--- config.mk ---
export PLATFORM = asap7
export DESIGN_NAME = mantra_clock_monitor_flat
export DESIGN_NICKNAME = d
export VERILOG_FILES = /design/src/rtl/mantra_clock_monitor_if.sv /design/src/rtl/mantra_clock_monitor.sv /design/src/flat_wrapper.sv
export SDC_FILE = /design/constraint.sdc
export NUM_CORES = 1
export LEC_CHECK = 0
export ABC_AREA = 0
export BUFFER_PORTS_ARGS = -buffer_cell BUFx2_ASAP7_75t_R
export CORE_ASPECT_RATIO = 0.5
export CORE_MARGIN = 1
export CORE_UTILIZATION = 45
export CORNER = WC
export DETAILED_ROUTE_END_ITERATION = 16
export GPL_TIMING_DRIVEN = 0
export MAX_ROUTING_LAYER = M5
export PLACE_DENSITY = 0.7
export SLEW_MARGIN = 20
export SYNTH_ARGS = -nofsm -noshare
export SYNTH_HDL_FRONTEND = slang
export SYNTH_SLANG_ARGS = --single-unit
--- constraint.sdc ---
# times in ps, capacitances in fF
create_clock -name clk_master -period 580 [get_ports clk_master]
set_clock_uncertainty 20 [all_clocks]
set_input_delay 116 -clock clk_master [delete_from_list [all_inputs] [get_ports clk_master]]
set_output_delay 116 -clock clk_master [all_outputs]
set_load 1 [all_outputs]
--- src/rtl/mantra_clock_monitor_if.sv ---
// Signal bundle between the mantra clock monitor and its neighbours.
//   clk_mon    : divided clocks from the divider network, one bit per domain
//   mon_en     : monitoring enable
//   err_clr    : single-cycle clear of the sticky error flags
//   locked     : per-domain frequency verified
//   all_locked : registered AND of locked
//   err_sticky : per-domain sticky error flags
//   irq        : error-event pulse
// master = the side that drives clk_mon/mon_en/err_clr; slave = the monitor.
interface mantra_clock_monitor_if #(
  parameter int N_CH = 6
);
  logic [N_CH-1:0] clk_mon;
  logic            mon_en;
  logic            err_clr;
  logic [N_CH-1:0] locked;
  logic            all_locked;
  logic [N_CH-1:0] err_sticky;
  logic            irq;

  modport master (
    output clk_mon, mon_en, err_clr,
    input  locked, all_locked, err_sticky, irq
  );

  modport slave (
    input  clk_mon, mon_en, err_clr,
    output locked, all_locked, err_sticky, irq
  );
endinterface

--- src/rtl/mantra_clock_monitor.sv ---
// Frequency/stuck monitor for the six Fibonacci-divided mantra clock domains
// (bindu, compute, l1, l2, l3, io). Everything runs on clk_master; each divided
// clock is sampled as data and the master-cycle interval between toggles is
// compared against the expected divide value.
// Ports:
//   clk_master : monitor clock, clocks every flop
//   rst_n      : asynchronous active-low reset
//   mon        : mantra_clock_monitor_if.slave (clk_mon, mon_en, err_clr in;
//                locked, all_locked, err_sticky, irq out)
// Build option:
//   MANTRA_MON_IRQ_EN defined   -> irq is a registered pulse the cycle after any
//                                  error event
//   MANTRA_MON_IRQ_EN undefined -> irq tied to 0, no irq flop
//
// Per-channel FSM
//   state  | meaning
//   IDLE   | waiting for a reference edge (after reset, disable or stuck input)
//   MEAS   | measuring intervals, counting consecutive good ones
//   LOCK   | LOCK_CNT good intervals seen, frequency verified
module mantra_clock_monitor #(
  parameter int N_CH     = 6,
  parameter int CNT_W    = 8,
  parameter int TOL      = 1,
  parameter int LOCK_CNT = 4
) (
  input  logic                  clk_master,
  input  logic                  rst_n,
  mantra_clock_monitor_if.slave mon
);

  localparam int GOOD_W  = $clog2(LOCK_CNT + 1);
  localparam int CNT_MAX = (1 << CNT_W) - 1;

  function automatic int div_of(input int k);
    case (k)
      0:       return 8;
      1:       return 13;
      2:       return 21;
      3:       return 34;
      4:       return 55;
      default: return 89;
    endcase
  endfunction

  if (N_CH != 6) begin : g_nch_chk
    $error("mantra_clock_monitor: channel map is fixed at 6 domains");
  end

  for (genvar k = 0; k < N_CH; k++) begin : g_width_chk
    localparam int LIM = div_of(k) + TOL + 1;
    if (LIM > CNT_MAX) begin : g_too_narrow
      $error("mantra_clock_monitor: CNT_W too small for channel stuck limit");
    end
  end

  typedef enum logic [1:0] {
    S_IDLE = 2'd0,
    S_MEAS = 2'd1,
    S_LOCK = 2'd2
  } state_t;

  logic [N_CH-1:0]   sync1_q, sync2_q, edge_q, edge_det;
  logic [N_CH-1:0]   err_q, err_evt, locked_w;
  logic              all_locked_q;
  state_t            state_q [N_CH];
  state_t            state_d [N_CH];
  logic [CNT_W-1:0]  cnt_q   [N_CH];
  logic [CNT_W-1:0]  cnt_d   [N_CH];
  logic [GOOD_W-1:0] good_q  [N_CH];
  logic [GOOD_W-1:0] good_d  [N_CH];

  // Both polarities of toggle count as edges, so a healthy channel measures DIV_k.
  assign edge_det = sync2_q ^ edge_q;

  always_comb begin
    logic [CNT_W-1:0] lo, hi, lim;
    logic             in_tol;
    err_evt = '0;
    lo      = '0;
    hi      = '0;
    lim     = '0;
    in_tol  = 1'b0;
    for (int k = 0; k < N_CH; k++) begin
      state_d[k] = state_q[k];
      cnt_d[k]   = cnt_q[k];
      good_d[k]  = good_q[k];
      lo     = CNT_W'(div_of(k) - TOL);
      hi     = CNT_W'(div_of(k) + TOL);
      lim    = CNT_W'(div_of(k) + TOL + 1);
      in_tol = (cnt_q[k] >= lo) && (cnt_q[k] <= hi);
      if (!mon.mon_en) begin
        state_d[k] = S_IDLE;
        cnt_d[k]   = '0;
        good_d[k]  = '0;
      end else begin
        case (state_q[k])
          S_IDLE: begin
            // Counter holds here, so after a stuck event it stays at the limit.
            if (edge_det[k]) begin
              cnt_d[k]   = CNT_W'(1);
              good_d[k]  = '0;
              state_d[k] = S_MEAS;
            end
          end
          S_MEAS, S_LOCK: begin
            if (edge_det[k]) begin
              cnt_d[k] = CNT_W'(1);
              if (!in_tol) begin
                err_evt[k] = 1'b1;
                good_d[k]  = '0;
                state_d[k] = S_MEAS;
              end else if (state_q[k] == S_MEAS) begin
                if (good_q[k] >= GOOD_W'(LOCK_CNT - 1)) begin
                  good_d[k]  = GOOD_W'(LOCK_CNT);
                  state_d[k] = S_LOCK;
                end else begin
                  good_d[k] = good_q[k] + 1'b1;
                end
              end
            end else if (cnt_q[k] >= lim) begin
              err_evt[k] = 1'b1;
              good_d[k]  = '0;
              state_d[k] = S_IDLE;
            end else if (cnt_q[k] != '1) begin
              cnt_d[k] = cnt_q[k] + 1'b1;
            end
          end
          default: state_d[k] = S_IDLE;
        endcase
      end
    end
  end

  always_comb begin
    locked_w = '0;
    for (int k = 0; k < N_CH; k++) begin
      locked_w[k] = (state_q[k] == S_LOCK);
    end
  end

  always_ff @(posedge clk_master or negedge rst_n) begin
    if (!rst_n) begin
      sync1_q      <= '0;
      sync2_q      <= '0;
      edge_q       <= '0;
      err_q        <= '0;
      all_locked_q <= 1'b0;
      for (int k = 0; k < N_CH; k++) begin
        state_q[k] <= S_IDLE;
        cnt_q[k]   <= '0;
        good_q[k]  <= '0;
      end
    end else begin
      sync1_q      <= mon.clk_mon;
      sync2_q      <= sync1_q;
      edge_q       <= sync2_q;
      // A new event beats a simultaneous clear.
      err_q        <= (err_q & ~{N_CH{mon.err_clr}}) | err_evt;
      all_locked_q <= &locked_w;
      for (int k = 0; k < N_CH; k++) begin
        state_q[k] <= state_d[k];
        cnt_q[k]   <= cnt_d[k];
        good_q[k]  <= good_d[k];
      end
    end
  end

  assign mon.locked     = locked_w;
  assign mon.all_locked = all_locked_q;
  assign mon.err_sticky = err_q;

`ifdef MANTRA_MON_IRQ_EN
  logic irq_q;
  always_ff @(posedge clk_master or negedge rst_n) begin
    if (!rst_n) irq_q <= 1'b0;
    else        irq_q <= |err_evt;
  end
  assign mon.irq = irq_q;
`else
  assign mon.irq = 1'b0;
`endif

endmodule

--- src/flat_wrapper.sv ---
// flat-port wrapper written by rule: the top's interface ports become plain ports
module mantra_clock_monitor_flat 
#(
  parameter int N_CH     = 6,
  parameter int CNT_W    = 8,
  parameter int TOL      = 1,
  parameter int LOCK_CNT = 4
)
  (clk_master, rst_n, mon_clk_mon, mon_mon_en, mon_err_clr, mon_locked, mon_all_locked, mon_err_sticky, mon_irq);
  mantra_clock_monitor_if #(.N_CH(N_CH)) mon_i ();
  input  logic clk_master;
  input  logic rst_n;
  input wire logic [$bits(mon_i.clk_mon)-1:0] mon_clk_mon;
  input wire logic [$bits(mon_i.mon_en)-1:0] mon_mon_en;
  input wire logic [$bits(mon_i.err_clr)-1:0] mon_err_clr;
  output wire logic [$bits(mon_i.locked)-1:0] mon_locked;
  output wire logic [$bits(mon_i.all_locked)-1:0] mon_all_locked;
  output wire logic [$bits(mon_i.err_sticky)-1:0] mon_err_sticky;
  output wire logic [$bits(mon_i.irq)-1:0] mon_irq;
  assign mon_i.clk_mon = mon_clk_mon;
  assign mon_i.mon_en = mon_mon_en;
  assign mon_i.err_clr = mon_err_clr;
  assign mon_locked = mon_i.locked;
  assign mon_all_locked = mon_i.all_locked;
  assign mon_err_sticky = mon_i.err_sticky;
  assign mon_irq = mon_i.irq;
  mantra_clock_monitor #(.N_CH(N_CH), .CNT_W(CNT_W), .TOL(TOL), .LOCK_CNT(LOCK_CNT)) u_core (.clk_master(clk_master), .rst_n(rst_n), .mon(mon_i));
endmodule
--- asap7_excerpts/config.mk ---
# From asap7/config.mk (excerpt)
# A value set with ?= is a default, which the design's own settings replace.
export DONT_USE_CELLS          = *x1p*_ASAP7* *xp*_ASAP7*
export DONT_USE_CELLS          += SDF* ICG*
export MIN_ROUTING_LAYER       ?= M2
export MIN_CLK_ROUTING_LAYER   ?= M4
export MAX_ROUTING_LAYER       ?= M7
--- asap7_excerpts/tech.lef ---
# From asap7/lef/asap7_tech_1x_201209.lef (excerpt)
LAYER M1
  TYPE ROUTING ;
  DIRECTION VERTICAL ;
  PITCH 0.036 ;
  WIDTH 0.018 ;
END M1
LAYER M2
  TYPE ROUTING ;
  DIRECTION HORIZONTAL ;
  WIDTH 0.018 ;
  PITCH 0.045 0.036 ;
END M2
LAYER M3
  TYPE ROUTING ;
  DIRECTION VERTICAL ;
  PITCH 0.036 ;
  WIDTH 0.018 ;
END M3
LAYER M4
  TYPE ROUTING ;
  DIRECTION HORIZONTAL ;
  PITCH 0.048 ;
  WIDTH 0.024 ;
END M4
LAYER M5
  TYPE ROUTING ;
  DIRECTION VERTICAL ;
  PITCH 0.048 ;
  WIDTH 0.024 ;
END M5
LAYER M6
  TYPE ROUTING ;
  DIRECTION HORIZONTAL ;
  PITCH 0.064 ;
  WIDTH 0.032 ;
END M6
LAYER M7
  TYPE ROUTING ;
  DIRECTION VERTICAL ;
  PITCH 0.064 ;
  WIDTH 0.032 ;
  TYPE ROUTING ;
  DIRECTION VERTICAL ;
END M7
# From asap7/lef/asap7sc7p5t_28_R_1x_220121a.lef (excerpt)
SITE asap7sc7p5t
  CLASS CORE ;
  SIZE 0.054 BY 0.270 ;
END asap7sc7p5t
--- asap7_excerpts/setRC.tcl ---
# From asap7/setRC.tcl (excerpt)
# Resistance in kohm and capacitance in fF, per um of wire. Final timing uses extracted values instead.
set_layer_rc -layer M2 -resistance 4.62311E-02 -capacitance 1.84542E-01
set_layer_rc -layer M3 -resistance 3.63251E-02 -capacitance 1.53955E-01
set_layer_rc -layer M4 -resistance 2.03083E-02 -capacitance 1.89434E-01
set_layer_rc -layer M5 -resistance 1.93005E-02 -capacitance 1.71593E-01
set_layer_rc -layer M6 -resistance 1.18619E-02 -capacitance 1.76146E-01
set_layer_rc -layer M7 -resistance 1.25311E-02 -capacitance 1.47030E-01
set_wire_rc -signal -resistance 3.23151E-02 -capacitance 1.73323E-01
set_wire_rc -clock -resistance 5.13971E-02 -capacitance 1.44549E-01
--- asap7_excerpts/cells.lib ---
/* An excerpt, not the whole library; the values are those that the flow read. It holds, for a
   selection of cell families, the type with the most total area after synthesis of the first run.
   Some cells of the worst setup path after synthesis of the first run are included. Delay tables
   are given for some arcs of that path. Where several tables fit an arc's edges, the slowest sets
   its delay; tables that set no delay on this path are left out. All files have the units and
   conditions of the first. Everything else is left out. */
/* asap7/lib/NLDM/asap7sc7p5t_AO_RVT_SS_nldm_211120.lib.gz */
library (asap7sc7p5t_AO_RVT_SS_nldm_211120) {
  delay_model : table_lookup;
  capacitive_load_unit (1,ff);
  leakage_power_unit : "1pW";
  time_unit : "1ps";
  voltage_unit : "1V";
  nom_temperature : 100;
  nom_voltage : 0.63;
  operating_conditions (PVT_0P63V_100C) {
    process : 1;
    temperature : 100;
    voltage : 0.63;
  }
  cell (AO21x1_ASAP7_75t_R) {
    area : 0.08748;
    leakage_power () {
      value : 1595.57;
    }
    pin (Y) {
      direction : output;
      function : "(A1 * A2) + (B)";
    }
    pin (A1) {
      direction : input;
      capacitance : 0.514506;
    }
    pin (A2) {
      direction : input;
      capacitance : 0.528252;
    }
    pin (B) {
      direction : input;
      capacitance : 0.529141;
    }
  }
}
/* asap7/lib/NLDM/asap7sc7p5t_INVBUF_RVT_SS_nldm_220122.lib.gz */
library (asap7sc7p5t_INVBUF_RVT_SS_nldm_211120) {
  lu_table_template (delay_template_7x7_x1) {
    variable_1 : input_net_transition;
    variable_2 : total_output_net_capacitance;
  }
  cell (BUFx2_ASAP7_75t_R) {
    area : 0.0729;
    pin (Y) {
      direction : output;
      function : "A";
      timing () {
        related_pin : "A";
        timing_sense : positive_unate;
        timing_type : combinational;
        cell_fall (delay_template_7x7_x1) {
          index_1 ("5, 10, 20, 40, 80, 160, 320");
          index_2 ("1.44, 2.88, 5.76, 11.52, 23.04, 46.08, 92.16");
          values ( \
            "27.6902, 32.3373, 40.2369, 54.6986, 82.7959, 138.678, 250.223", \
            "29.3422, 33.9744, 41.8852, 56.3616, 84.4575, 140.361, 251.908", \
            "32.9584, 37.607, 45.5072, 60.0092, 88.1342, 144.035, 255.588", \
            "39.9892, 44.6455, 52.5143, 66.8659, 94.9252, 150.788, 262.339", \
            "51.0861, 56.051, 64.2226, 78.8034, 106.827, 162.144, 273.686", \
            "65.5947, 71.0918, 79.6918, 94.6481, 122.853, 178.479, 288.892", \
            "84.2326, 90.3932, 99.7744, 115.247, 143.56, 199.475, 310.949" \
          );
        }
      }
    }
    pin (A) {
      direction : input;
      capacitance : 0.5065;
    }
  }
}
/* asap7/lib/NLDM/asap7sc7p5t_OA_RVT_SS_nldm_211120.lib.gz */
library (asap7sc7p5t_OA_RVT_SS_nldm_211120) {
  lu_table_template (delay_template_7x7_x1) {
    variable_1 : input_net_transition;
    variable_2 : total_output_net_capacitance;
  }
  cell (OA21x2_ASAP7_75t_R) {
    area : 0.10206;
    leakage_power () {
      value : 2495.68;
    }
    pin (Y) {
      direction : output;
      function : "(A1 * B) + (A2 * B)";
      timing () {
        related_pin : "B";
        timing_sense : positive_unate;
        timing_type : combinational;
        when : "(A1 * !A2)";
        cell_fall (delay_template_7x7_x1) {
          index_1 ("5, 10, 20, 40, 80, 160, 320");
          index_2 ("1.44, 2.88, 5.76, 11.52, 23.04, 46.08, 92.16");
          values ( \
            "24.9467, 29.4352, 37.1554, 51.5044, 79.5731, 135.442, 246.97", \
            "26.643, 31.1295, 38.8608, 53.213, 81.2857, 137.155, 248.69", \
            "30.3804, 34.8714, 42.6134, 56.975, 85.0518, 140.928, 252.465", \
            "37.3183, 41.8519, 49.6834, 63.9772, 92.1073, 147.991, 259.507", \
            "47.5286, 52.336, 60.3197, 74.8555, 102.922, 158.789, 270.358", \
            "60.8769, 66.2162, 74.7021, 89.465, 117.649, 173.489, 284.991", \
            "77.9815, 84.0129, 93.2655, 108.562, 136.915, 192.841, 304.463" \
          );
        }
      }
    }
    pin (A1) {
      direction : input;
      capacitance : 0.513005;
    }
    pin (A2) {
      direction : input;
      capacitance : 0.542924;
    }
    pin (B) {
      direction : input;
      capacitance : 0.531608;
    }
  }
}
/* asap7/lib/NLDM/asap7sc7p5t_SEQ_RVT_SS_nldm_220123.lib */
library (asap7sc7p5t_SEQ_RVT_SS_nldm_220123) {
  cell (DFFASRHQNx1_ASAP7_75t_R) {
    area : 0.37908;
    leakage_power () {
      value : 4004.39;
    }
    pin (QN) {
      direction : output;
      function : "IQN";
    }
    pin (CLK) {
      direction : input;
      capacitance : 0.433982;
    }
    pin (D) {
      direction : input;
      capacitance : 0.527811;
    }
    pin (RESETN) {
      direction : input;
      capacitance : 0.704025;
    }
    pin (SETN) {
      direction : input;
      capacitance : 1.02641;
    }
    ff (IQN,IQNN) {
      clear : "!SETN";
      clocked_on : "CLK";
      next_state : "!D";
      preset : "!RESETN";
    }
  }
}
/* asap7/lib/NLDM/asap7sc7p5t_SIMPLE_RVT_SS_nldm_211120.lib.gz */
library (asap7sc7p5t_SIMPLE_RVT_SS_nldm_211120) {
  lu_table_template (delay_template_7x7_x1) {
    variable_1 : input_net_transition;
    variable_2 : total_output_net_capacitance;
  }
  cell (NOR2x1_ASAP7_75t_R) {
    area : 0.08748;
    leakage_power () {
      value : 1352.53;
    }
    pin (Y) {
      direction : output;
      function : "(!A * !B)";
    }
    pin (A) {
      direction : input;
      capacitance : 0.940205;
    }
    pin (B) {
      direction : input;
      capacitance : 0.955654;
    }
  }
  cell (OR4x1_ASAP7_75t_R) {
    area : 0.10206;
    pin (Y) {
      direction : output;
      function : "(A) + (B) + (C) + (D)";
      timing () {
        related_pin : "C";
        timing_sense : positive_unate;
        timing_type : combinational;
        cell_fall (delay_template_7x7_x1) {
          index_1 ("5, 10, 20, 40, 80, 160, 320");
          index_2 ("0.72, 1.44, 2.88, 5.76, 11.52, 23.04, 46.08");
          values ( \
            "55.8305, 62.1563, 72.2673, 88.9718, 118.536, 174.891, 286.385", \
            "56.8317, 63.1459, 73.2411, 89.9646, 119.531, 175.885, 287.384", \
            "58.7006, 65.0076, 75.1061, 91.827, 121.428, 177.756, 289.253", \
            "62.1578, 68.4598, 78.5703, 95.2756, 124.853, 181.19, 292.716", \
            "68.5641, 74.97, 85.1382, 101.969, 131.607, 187.915, 299.43", \
            "77.4539, 84.1589, 94.863, 112.248, 142.525, 199.155, 310.546", \
            "92.0786, 99.2649, 110.555, 128.498, 159.276, 216.44, 328.729" \
          );
        }
      }
    }
    pin (A) {
      direction : input;
      capacitance : 0.553988;
    }
    pin (B) {
      direction : input;
      capacitance : 0.50988;
    }
    pin (C) {
      direction : input;
      capacitance : 0.505853;
    }
    pin (D) {
      direction : input;
      capacitance : 0.524946;
    }
  }
}
Yosys cells after proc, flatten, opt, wreduce, memory -nomap -nowiden
Cells that the tools add are included.
- register bits after elaboration: 103
- input port bits: 10
- output and inout bits: 14
- word-level logic and storage cells: 322
- add/subtract/negate cells: 12
- order comparisons: 24
- equal/unequal tests: 60
- muxes and demuxes: 162
- bitwise gates (word level): 4
- reductions and logical operators: 37
- operators with widths (kind ; number):
    8-bit two-way mux ; 30
    3-bit two-way mux ; 42
    8-bit case mux with 2 select lines ; 6
    2-bit two-way mux ; 42
    4-bit AND reduction ; 18
    5-bit != test, second input constant ; 12
    8-bit by 1-bit adder with 8-bit output, second input constant ; 6
    4-bit by 2-bit != test with 1-bit output, second input constant ; 12
    8-bit != test, second input constant ; 6
    3-bit case mux with 2 select lines ; 6
    8-bit by 6-bit greater-or-equal comparator with 1-bit output, second input constant ; 4
    1-bit two-way mux ; 30
    8-bit by 4-bit greater-or-equal comparator with 1-bit output, second input constant ; 3
    4-bit by 3-bit != test with 1-bit output, second input constant ; 6
    2-bit case mux with 2 select lines ; 6
    3-bit by 1-bit adder with 3-bit output, second input constant ; 6
    3-bit by 2-bit greater-or-equal comparator with 1-bit output, second input constant ; 6
    3-bit by 1-bit != test with 1-bit output, second input constant ; 6
    3-bit by 2-bit != test with 1-bit output, second input constant ; 6
    8-bit by 5-bit greater-or-equal comparator with 1-bit output, second input constant ; 2
    8-bit by 7-bit greater-or-equal comparator with 1-bit output, second input constant ; 2
    8-bit by 4-bit <= comparator with 1-bit output, second input constant ; 2
    8-bit by 6-bit <= comparator with 1-bit output, second input constant ; 2
    2-bit by 1-bit == test with 1-bit output, second input constant ; 6
    other kinds (12) ; 32

Logic depth before layout (Yosys ltp)
Gate-level depths: netlist of the first run.
- depth after elaboration: 7
- mapped depth: 8
- gate-level depth less buffers: 6

Worst setup path before layout of the first run
Ideal clock, no wire load.
- kind: in2reg
- from: in mon_mon_en
- to: reg u_core.good_q[8] (netlist bit)
- library setup time: 36.5 ps
- data arrival time: 444.2 ps
- data required time: 523.5 ps
- setup slack: 79.3 ps
- cell stages on the path: 8
- buffers on the path: 4
- cell sequence: BUFx2 -> BUFx2 -> BUFx2 -> OA21x2 -> AO21x1 -> BUFx2 -> OR4x1 -> NAND2x1
- longest elaborated chain between the ends: 2
- elaborated cells on any way between the ends: 6
- classes of those cells: eq/ne: 4; mux: 1; reduce/logical: 1
- RTL lines (element ; RTL line ; source):
    start: declaration ; flat_wrapper.sv:14 ; input wire logic [$bits(mon_i.mon_en)-1:0] mon_mon_en;
    5-bit != test (no line) (tied with other cells) ; n/a ;
    4-bit AND reduction (no line) ; n/a ;
    end signal: indexed assignment ; mantra_clock_monitor.sv:163 ; good_q[k] <= good_d[k];
    end: declaration ; mantra_clock_monitor.sv:69 ; logic [GOOD_W-1:0] good_q [N_CH];
Parallel ways exist; a longest one is shown, timed or not.
A chain may end at the register's enable or synchronous reset.

Worst setup path after layout of the first run
- from: reg u_core.state_q[1] (netlist bit)
- to: reg u_core.cnt_q[4] (netlist bit)
- longest elaborated chain between the ends: 4
- elaborated cells on any way between the ends: 11
- classes of those cells: eq/ne: 6; mux: 2; reduce/logical: 3
- RTL lines (element ; RTL line ; source):
    start: declaration ; mantra_clock_monitor.sv:65 ; state_t state_q [N_CH];
    start signal: indexed assignment ; mantra_clock_monitor.sv:161 ; state_q[k] <= state_d[k];
    2-bit by 1-bit == test with 1-bit output or 2-bit == test (tied branches) ; mantra_clock_monitor.sv:96 ; case (state_q[k])
    2-bit OR reduction ; mantra_clock_monitor.sv:96 ;
    4-bit by 3-bit != test with 1-bit output (no line) (tied with other cells) ; n/a ;
    4-bit AND reduction (no line) or 8-bit two-way mux (tied branches) ; n/a ;
    end signal: indexed assignment ; mantra_clock_monitor.sv:162 ; cnt_q[k] <= cnt_d[k];
    end: declaration ; mantra_clock_monitor.sv:67 ; logic [CNT_W-1:0] cnt_q [N_CH];
Parallel ways exist; a longest one is shown, timed or not.

Cells and area after synthesis of the first run, for the excerpt's cell types
- instances and area (cell ; number ; area (um^2)):
    DFFASRHQNx1 ; 103 ; 39.045
    OA21x2 ; 35 ; 3.572
    NOR2x1 ; 40 ; 3.499
    AO21x1 ; 37 ; 3.237
    BUFx2 ; 24 ; 1.750
    OR4x1 ; 7 ; 0.714
    other types (32) ; 325 ; 30.808
    total ; 571 ; 82.625

Slew, load and delay along the worst setup path after synthesis of the first run
Ideal clock, no wire load.
- kind: in2reg
- arrival at the input port: 116.0 ps
- arc by arc (cell ; pins ; edge in and out ; input slew (ps) ; fanout ; output load (fF) ; cell delay (ps) ; arrival at the output (ps)):
    BUFx2 ; A->Y ; fall->fall ; 0.0 ; 9 ; 4.56 ; 35.3 ; 151.3
    BUFx2 ; A->Y ; fall->fall ; 29.8 ; 10 ; 5.43 ; 48.0 ; 199.3
    BUFx2 ; A->Y ; fall->fall ; 34.1 ; 10 ; 5.11 ; 48.7 ; 248.0
    OA21x2 ; B->Y ; fall->fall ; 32.6 ; 1 ; 0.53 ; 31.9 ; 279.9
    AO21x1 ; B->Y ; fall->fall ; 13.6 ; 1 ; 0.51 ; 32.0 ; 311.9
    BUFx2 ; A->Y ; fall->fall ; 13.3 ; 6 ; 4.76 ; 40.3 ; 352.2
    OR4x1 ; C->Y ; fall->fall ; 30.8 ; 2 ; 2.09 ; 71.4 ; 423.7
    NAND2x1 ; B->Y ; fall->rise ; 36.4 ; 1 ; 0.53 ; 20.5 ; 444.2
- data arrival time: 444.2 ps
- data required time: 523.5 ps
- setup slack: 79.3 ps

==> flow_summary.json, run 1 <==
{
  "crit_required_ps": 634,
  "path_cells": "XOR2x2, AND3x2, AO22x2, BUFx6f, OR4x1, XOR2x2, AND2x2",
  "area_growth_syn_to_layout_pct": 13.1,
  "via_per_inst": 7.02,
  "path_class": "flip-flop to flip-flop",
  "coreArea_um2": 181,
  "dp_hpwl_mm": 1.00,
  "yosysTopAreaCellShare": 0.473,
  "numClockSinks": 103,
  "start_kind": "flip-flop",
  "first_pass_iters": 4,
  "cp-end-kind": "flip-flop",
  "io_pins": 24,
  "root_buffer": "BUFx4",
  "portBuffers": 21,
  "timing.critical_path.buf_inv": 1,
  "fmax_ghz": 1.92,
  "cts_hold_buf": 7,
  "grt_pass1_wl_mm": 2.31,
  "drc_errors": 0,
  "fp.dieH_um": 11.6,
  "antenna_cells": 0,
  "cts_tree": "built",
  "cp_slowest_cell": "DFFASRHQNx1",
  "seq_area_frac_synth": 0.473,
  "hold_ws_ps": 8.36,
  "overflow": 0,
  "postCtsResizedCells": 0,
  "tightest_slew_ps": 123,
  "avgSynthCellArea_um2": 0.145,
  "ys_seq_elements": 103,
  "maxSlewViolCount": 0,
  "power_leakage_nw": 930,
  "peakVddDrop_mv": 1.27,
  "outcome": "completed",
  "power_w": 0.000343,
  "rsz0062_at_grt": "no",
  "finalCriticalPeriod_ps": 520,
  "final-setup-viol-count": 0,
  "grt_usage": 0.0911,
  "worstHoldPathType": "primary input to asynchronous set/reset pin",
  "cts_made_buffers": 9,
  "clockBufferDepth": 2,
  "ys_warn_count": 1,
  "first_global_vias": 4956,
  "arrival_ps": 574,
  "gp_congestion": 0.603,
  "path_clk_slew_ps": 48,
  "crit_family": "simple AND/OR/NAND/NOR gates",
  "drt_iter0_drc": 149,
  "postSynthCellCount": 571,
  "htree_num_levels": 3,
  "rows": 35,
  "synth_area_um2": 82.6,
  "drv_cap": 0,
  "slew_headroom": 0.617,
  "finalCritPeriodShare": 0.897,
  "synth.distinct_cells": 38,
  "antenna_left": 0,
  "final_nets": 724,
  "dr_total_vias": 5532,
  "setup-tns-final_ps": 0,
  "die_w_um": 21.2,
  "wl_per_cell_um": 1.71,
  "drive_above_1_share": 0.260,
  "postCtsSetupBuffers": 0,
  "hold_viol": 0,
  "power_density_mw_per_mm2": 3670,
  "fin_util": 0.517,
  "cp_max_fo": 8,
  "totalWireLength_mm": 1.35,
  "synth_area_leaders": "DFFASRHQNx1, OA21x2, NOR2x1",
  "grt_max_degree": 47,
  "yosysTopAreaCell": "DFFASRHQNx1",
  "cp_common_cell": "XOR2x2",
  "clock_latency_ps": 98,
  "start_util": 0.457,
  "max_stage_delay_ps": 127,
  "die-area_um2": 245
}
## per-layer routing
layer,routed length (um),vias to the layer above,track usage,share of wire
M1,-,2132,-,-
M2,592,3135,0.175,0.44
M3,653,239,0.136,0.48
M4,81,26,0.0160,0.060
M5,22,0,0.0142,0.016
M6,0,0,-,0
M7,0,-,-,0
## cell type report
type	instances	area [um2]
Multi-Input combinational cell	371	38.3
Fill cell	933	87.2
Tap cell	70	2.04
Buffer	28	2.22
Timing Repair Buffer	30	2.87
Clock inverter	3	0.233
Clock buffer	12	1.24
Sequential cell	103	39.0
Inverter	67	2.96
Tie cell	104	4.55
## logic make-up after synthesis
kind of cell,after synthesis,synth area share
AO/OA/AOI/OAI,146,0.194
XOR/XNOR,22,0.0427
adder cells (fa/ha/maj),1,0.00159
buffers and inverters,95,0.0626
flip-flops,103,0.473
other,2,0.00106
AND/OR/NAND/NOR,202,0.226
## cell usage in the layout (no fill, tap or decap), drive strengths merged, types with 25 or more instances in the layout
cell,n
DFFASRHQN,103
OA21,35
NAND2,27
AND2,25
BUF,70
NOR2,40
TIEHI,103
AND3,37
OR3,26
AO21,37
INV,70
## cell usage after synthesis (all sizes together)
cell type and count:
AND2 25, AND3 37, AND4 19, AND5 4
AO21 37, AO22 3, AO221 5, AO222 1
AO31 1, AO32 6, AOI21 18, AOI211 1
AOI22 3, BUF 28, DFFASRHQN 103, INV 67
MAJ 1, NAND2 27, NAND3 4, NOR2 40
NOR3 2, OA21 35, OA211 15, OAI21 20
OAI22 1, OR2 10, OR3 26, OR4 7
OR5 1, TIEHI 1, TIELO 1, XNOR2 9
XOR2 13
## flip-flops by register name (all words and copies together) (netlist names)
register	flops
u_core.mon.err_sticky	6
u_core.good_q	18
u_core.state_q	12
u_core.cnt_q	48
u_core.sync2_q	6
u_core.sync1_q	6
u_core.edge_q	6
u_core.mon.all_locked	1
## power breakdown
group	total (W)	internal [W]	switching, W
combinational	0.000129	0.0000603	0.0000680
sequential	0.000132	0.000123	0.00000908
clock	0.0000821	0.0000309	0.0000511
total	0.000343	0.000214	0.000128
## metrics by stage
step	area (um2)	worst slack (ps)	cells
2_1_floorplan	87.1	79.3	673
6_report	93.5	59.7	788
4_1_cts	93.5	59.4	788
5_1_grt	93.5	44.1	788
3_5_place_dp	91.5	11.2	766
3_3_place_gp	90.7	13.0	764
## path summary, 6_finish.rpt
path | startpoint | end | cells past startpoint | slack, ps
hold reg to reg | u_core.sync1_q[0] | u_core.sync2_q[0] | 1 | 47
setup / recovery | u_core.state_q[1] | u_core.cnt_q[4] | 7 | 60
max in group asynchronous | rst_n | u_core.cnt_q[40] | 4 | 383
min in group clk_master | mon_clk_mon[3] | u_core.sync1_q[3] | 2 | 19
hold / removal | rst_n | u_core.state_q[9] | 2 | 8
setup reg to reg | u_core.state_q[1] | u_core.cnt_q[4] | 7 | 60
No activity file was read; power rests on OpenSTA's default activity.
==> inputs of run 2 (changes only) <==
--- a/config.mk
+++ b/config.mk
@@ -14,7 +14,7 @@
 export DETAILED_ROUTE_END_ITERATION = 16
 export GPL_TIMING_DRIVEN = 0
 export MAX_ROUTING_LAYER = M5
-export PLACE_DENSITY = 0.7
+export PLACE_DENSITY_LB_ADDON = 0.12
 export SLEW_MARGIN = 20
 export SYNTH_ARGS = -nofsm -noshare
 export SYNTH_HDL_FRONTEND = slang
==> flow_summary.json, run 2 (synthesis results as in run 1) <==
{
  "arrival_ps": 578,
  "antenna_cells": 0,
  "final_nets": 725,
  "coreArea_um2": 181,
  "power_leakage_nw": 940,
  "grt_pass1_wl_mm": 2.38,
  "ff2ff_path_depth": 7,
  "power_density_mw_per_mm2": 3760,
  "path_class": "flip-flop to flip-flop",
  "peakVddDrop_mv": 1.44,
  "layout_common_cells": "DFFASRHQNx1, TIEHIx1, INVx1, BUFx2, NOR2x1",
  "gr-max-usage-layer": "M2",
  "place_area_um2": 91.7,
  "portBuffers": 21,
  "gp_congestion": 0.577,
  "hold_viol": 0,
  "area_growth_syn_to_layout_pct": 13.7,
  "overflow": 0,
  "antenna_left": 0,
  "ff_latch_area_um2": 39.0,
  "dr_total_vias": 5495,
  "multiInputGateArea_um2": 38.3,
  "cp-end-kind": "flip-flop",
  "crit_required_ps": 629,
  "start_util": 0.457,
  "via_per_inst": 6.96,
  "fin_area_um2": 93.9,
  "first_global_vias": 5075,
  "drt_iter0_drc": 163,
  "worstHoldPathType": "primary input to asynchronous set/reset pin",
  "fp.dieH_um": 11.6,
  "clock_latency_ps": 98,
  "root_buffer": "BUFx4",
  "postCtsSetupBuffers": 0,
  "numClockSinks": 103,
  "io_pins": 24,
  "setup-tns-final_ps": 0,
  "finalCritPeriodShare": 0.912,
  "r2r_start": "u_core.state_q[1]",
  "top_register": "u_core.cnt_q",
  "totalWireLength_mm": 1.40,
  "die-area_um2": 245,
  "htree_num_levels": 3,
  "largest_register_ffs": 48,
  "r2r_slack_ps": 51,
  "finalCriticalPeriod_ps": 529,
  "fillCellCount": 1012,
  "rows": 35,
  "r2r-end": "u_core.cnt_q[4]",
  "outcome": "completed",
  "fmax_ghz": 1.89,
  "start_kind": "flip-flop",
  "wl_per_cell_um": 1.77,
  "die_w_um": 21.2,
  "grt_use_m3": 0.141,
  "first_pass_iters": 4,
  "tightest_slew_ps": 106,
  "final-setup-viol-count": 0,
  "gr-usage-m4": 0.0217,
  "grt_usage": 0.0947,
  "dp_hpwl_mm": 1.03,
  "reg_top3": "u_core.cnt_q (48), u_core.good_q (18), u_core.state_q (12)",
  "path_clk_slew_ps": 41,
  "cts_tree": "built",
  "drc_errors": 0,
  "rsz0062_at_grt": "no",
  "use_m2": 0.179,
  "drv_cap": 0,
  "slew_headroom": 0.668,
  "clockBufferDepth": 2,
  "maxSlewViolCount": 0,
  "grt_max_degree": 34,
  "drive_above_1_share": 0.261,
  "cts_made_buffers": 9,
  "cp_max_fo": 8
}
run 2: cell types whose count changed in the layout (fill, tap and decap cells not counted), sizes merged:
cell / change
INV: -1
BUF: +2
run 2: through the flow:
stage | util | cells | power [W] | setup slack (ps) | hold slack [ps]
5_1_grt | 0.520 | 789 | 0.000369 | 39.4 | 4.78
4_1_cts | 0.520 | 789 | 0.000356 | 51.5 | 6.32
2_1_floorplan | - | 673 | 0.000245 | 79.3 | 47.2
6_report | 0.520 | 789 | 0.000353 | 51.0 | 11.2
3_3_place_gp | 0.502 | 764 | 0.000261 | 14.6 | 48.6
3_5_place_dp | 0.508 | 767 | 0.000264 | 11.3 | 48.9
run 2: layer usage:
layer	vias to the layer above	wire (um)
M1	2134	-
M2	3161	622
M3	172	677
M4	28	72
M5	0	25
M6	0	0
M7	-	0
run 2: cell type report:
| cell class | instances | area share |
|---|---|---|
| plain buffers | 28 | 0.0236 |
| clock buffers | 13 | 0.0165 |
| clock inverters | 2 | 0.00171 |
| inverters | 67 | 0.0315 |
| multi-input cells | 371 | 0.408 |
| flip-flops and latches | 103 | 0.416 |
| well taps | 70 | 0.0217 |
| tie cells | 104 | 0.0484 |
| repair buffers | 31 | 0.0328 |
run 2: critical path, stage by stage, from the launching register on:
cell	delay, ps
DFFASRHQNx1	129
XOR2x2	65
AND3x2	44
AO22x2	47
BUFx6f	31
OR4x1	78
XOR2x2	59
AND2x2	28
run 2: worst max path at each step:
stage                            from                to  slack [ps]  depth (start not counted)
floorplan                  mon_mon_en  u_core.good_q[8]          79                          8
global placement           mon_mon_en  u_core.cnt_q[42]          15                          8
detailed placement         mon_mon_en  u_core.cnt_q[42]          11                          8
CTS                 u_core.state_q[1]   u_core.cnt_q[4]          52                          7
global route        u_core.state_q[1]   u_core.cnt_q[4]          39                          7
finish              u_core.state_q[1]   u_core.cnt_q[4]          51                          7
run 2: where the power goes:
group          internal [W]  total (W)  leakage, nW  switching (W)
logic             0.0000605   0.000129          704      0.0000682
registers          0.000123   0.000132          207     0.00000901
clock network     0.0000392  0.0000917         29.1      0.0000525
total              0.000223   0.000353          940       0.000130
run 2: what timing repair did:
item | 4_1_cts | 5_1_grt
setup endpoints to repair | 0 | 0
hold endpoints to repair | 25 | 0
hold buffers | 7 | 0
gates resized for setup | 0 | 0
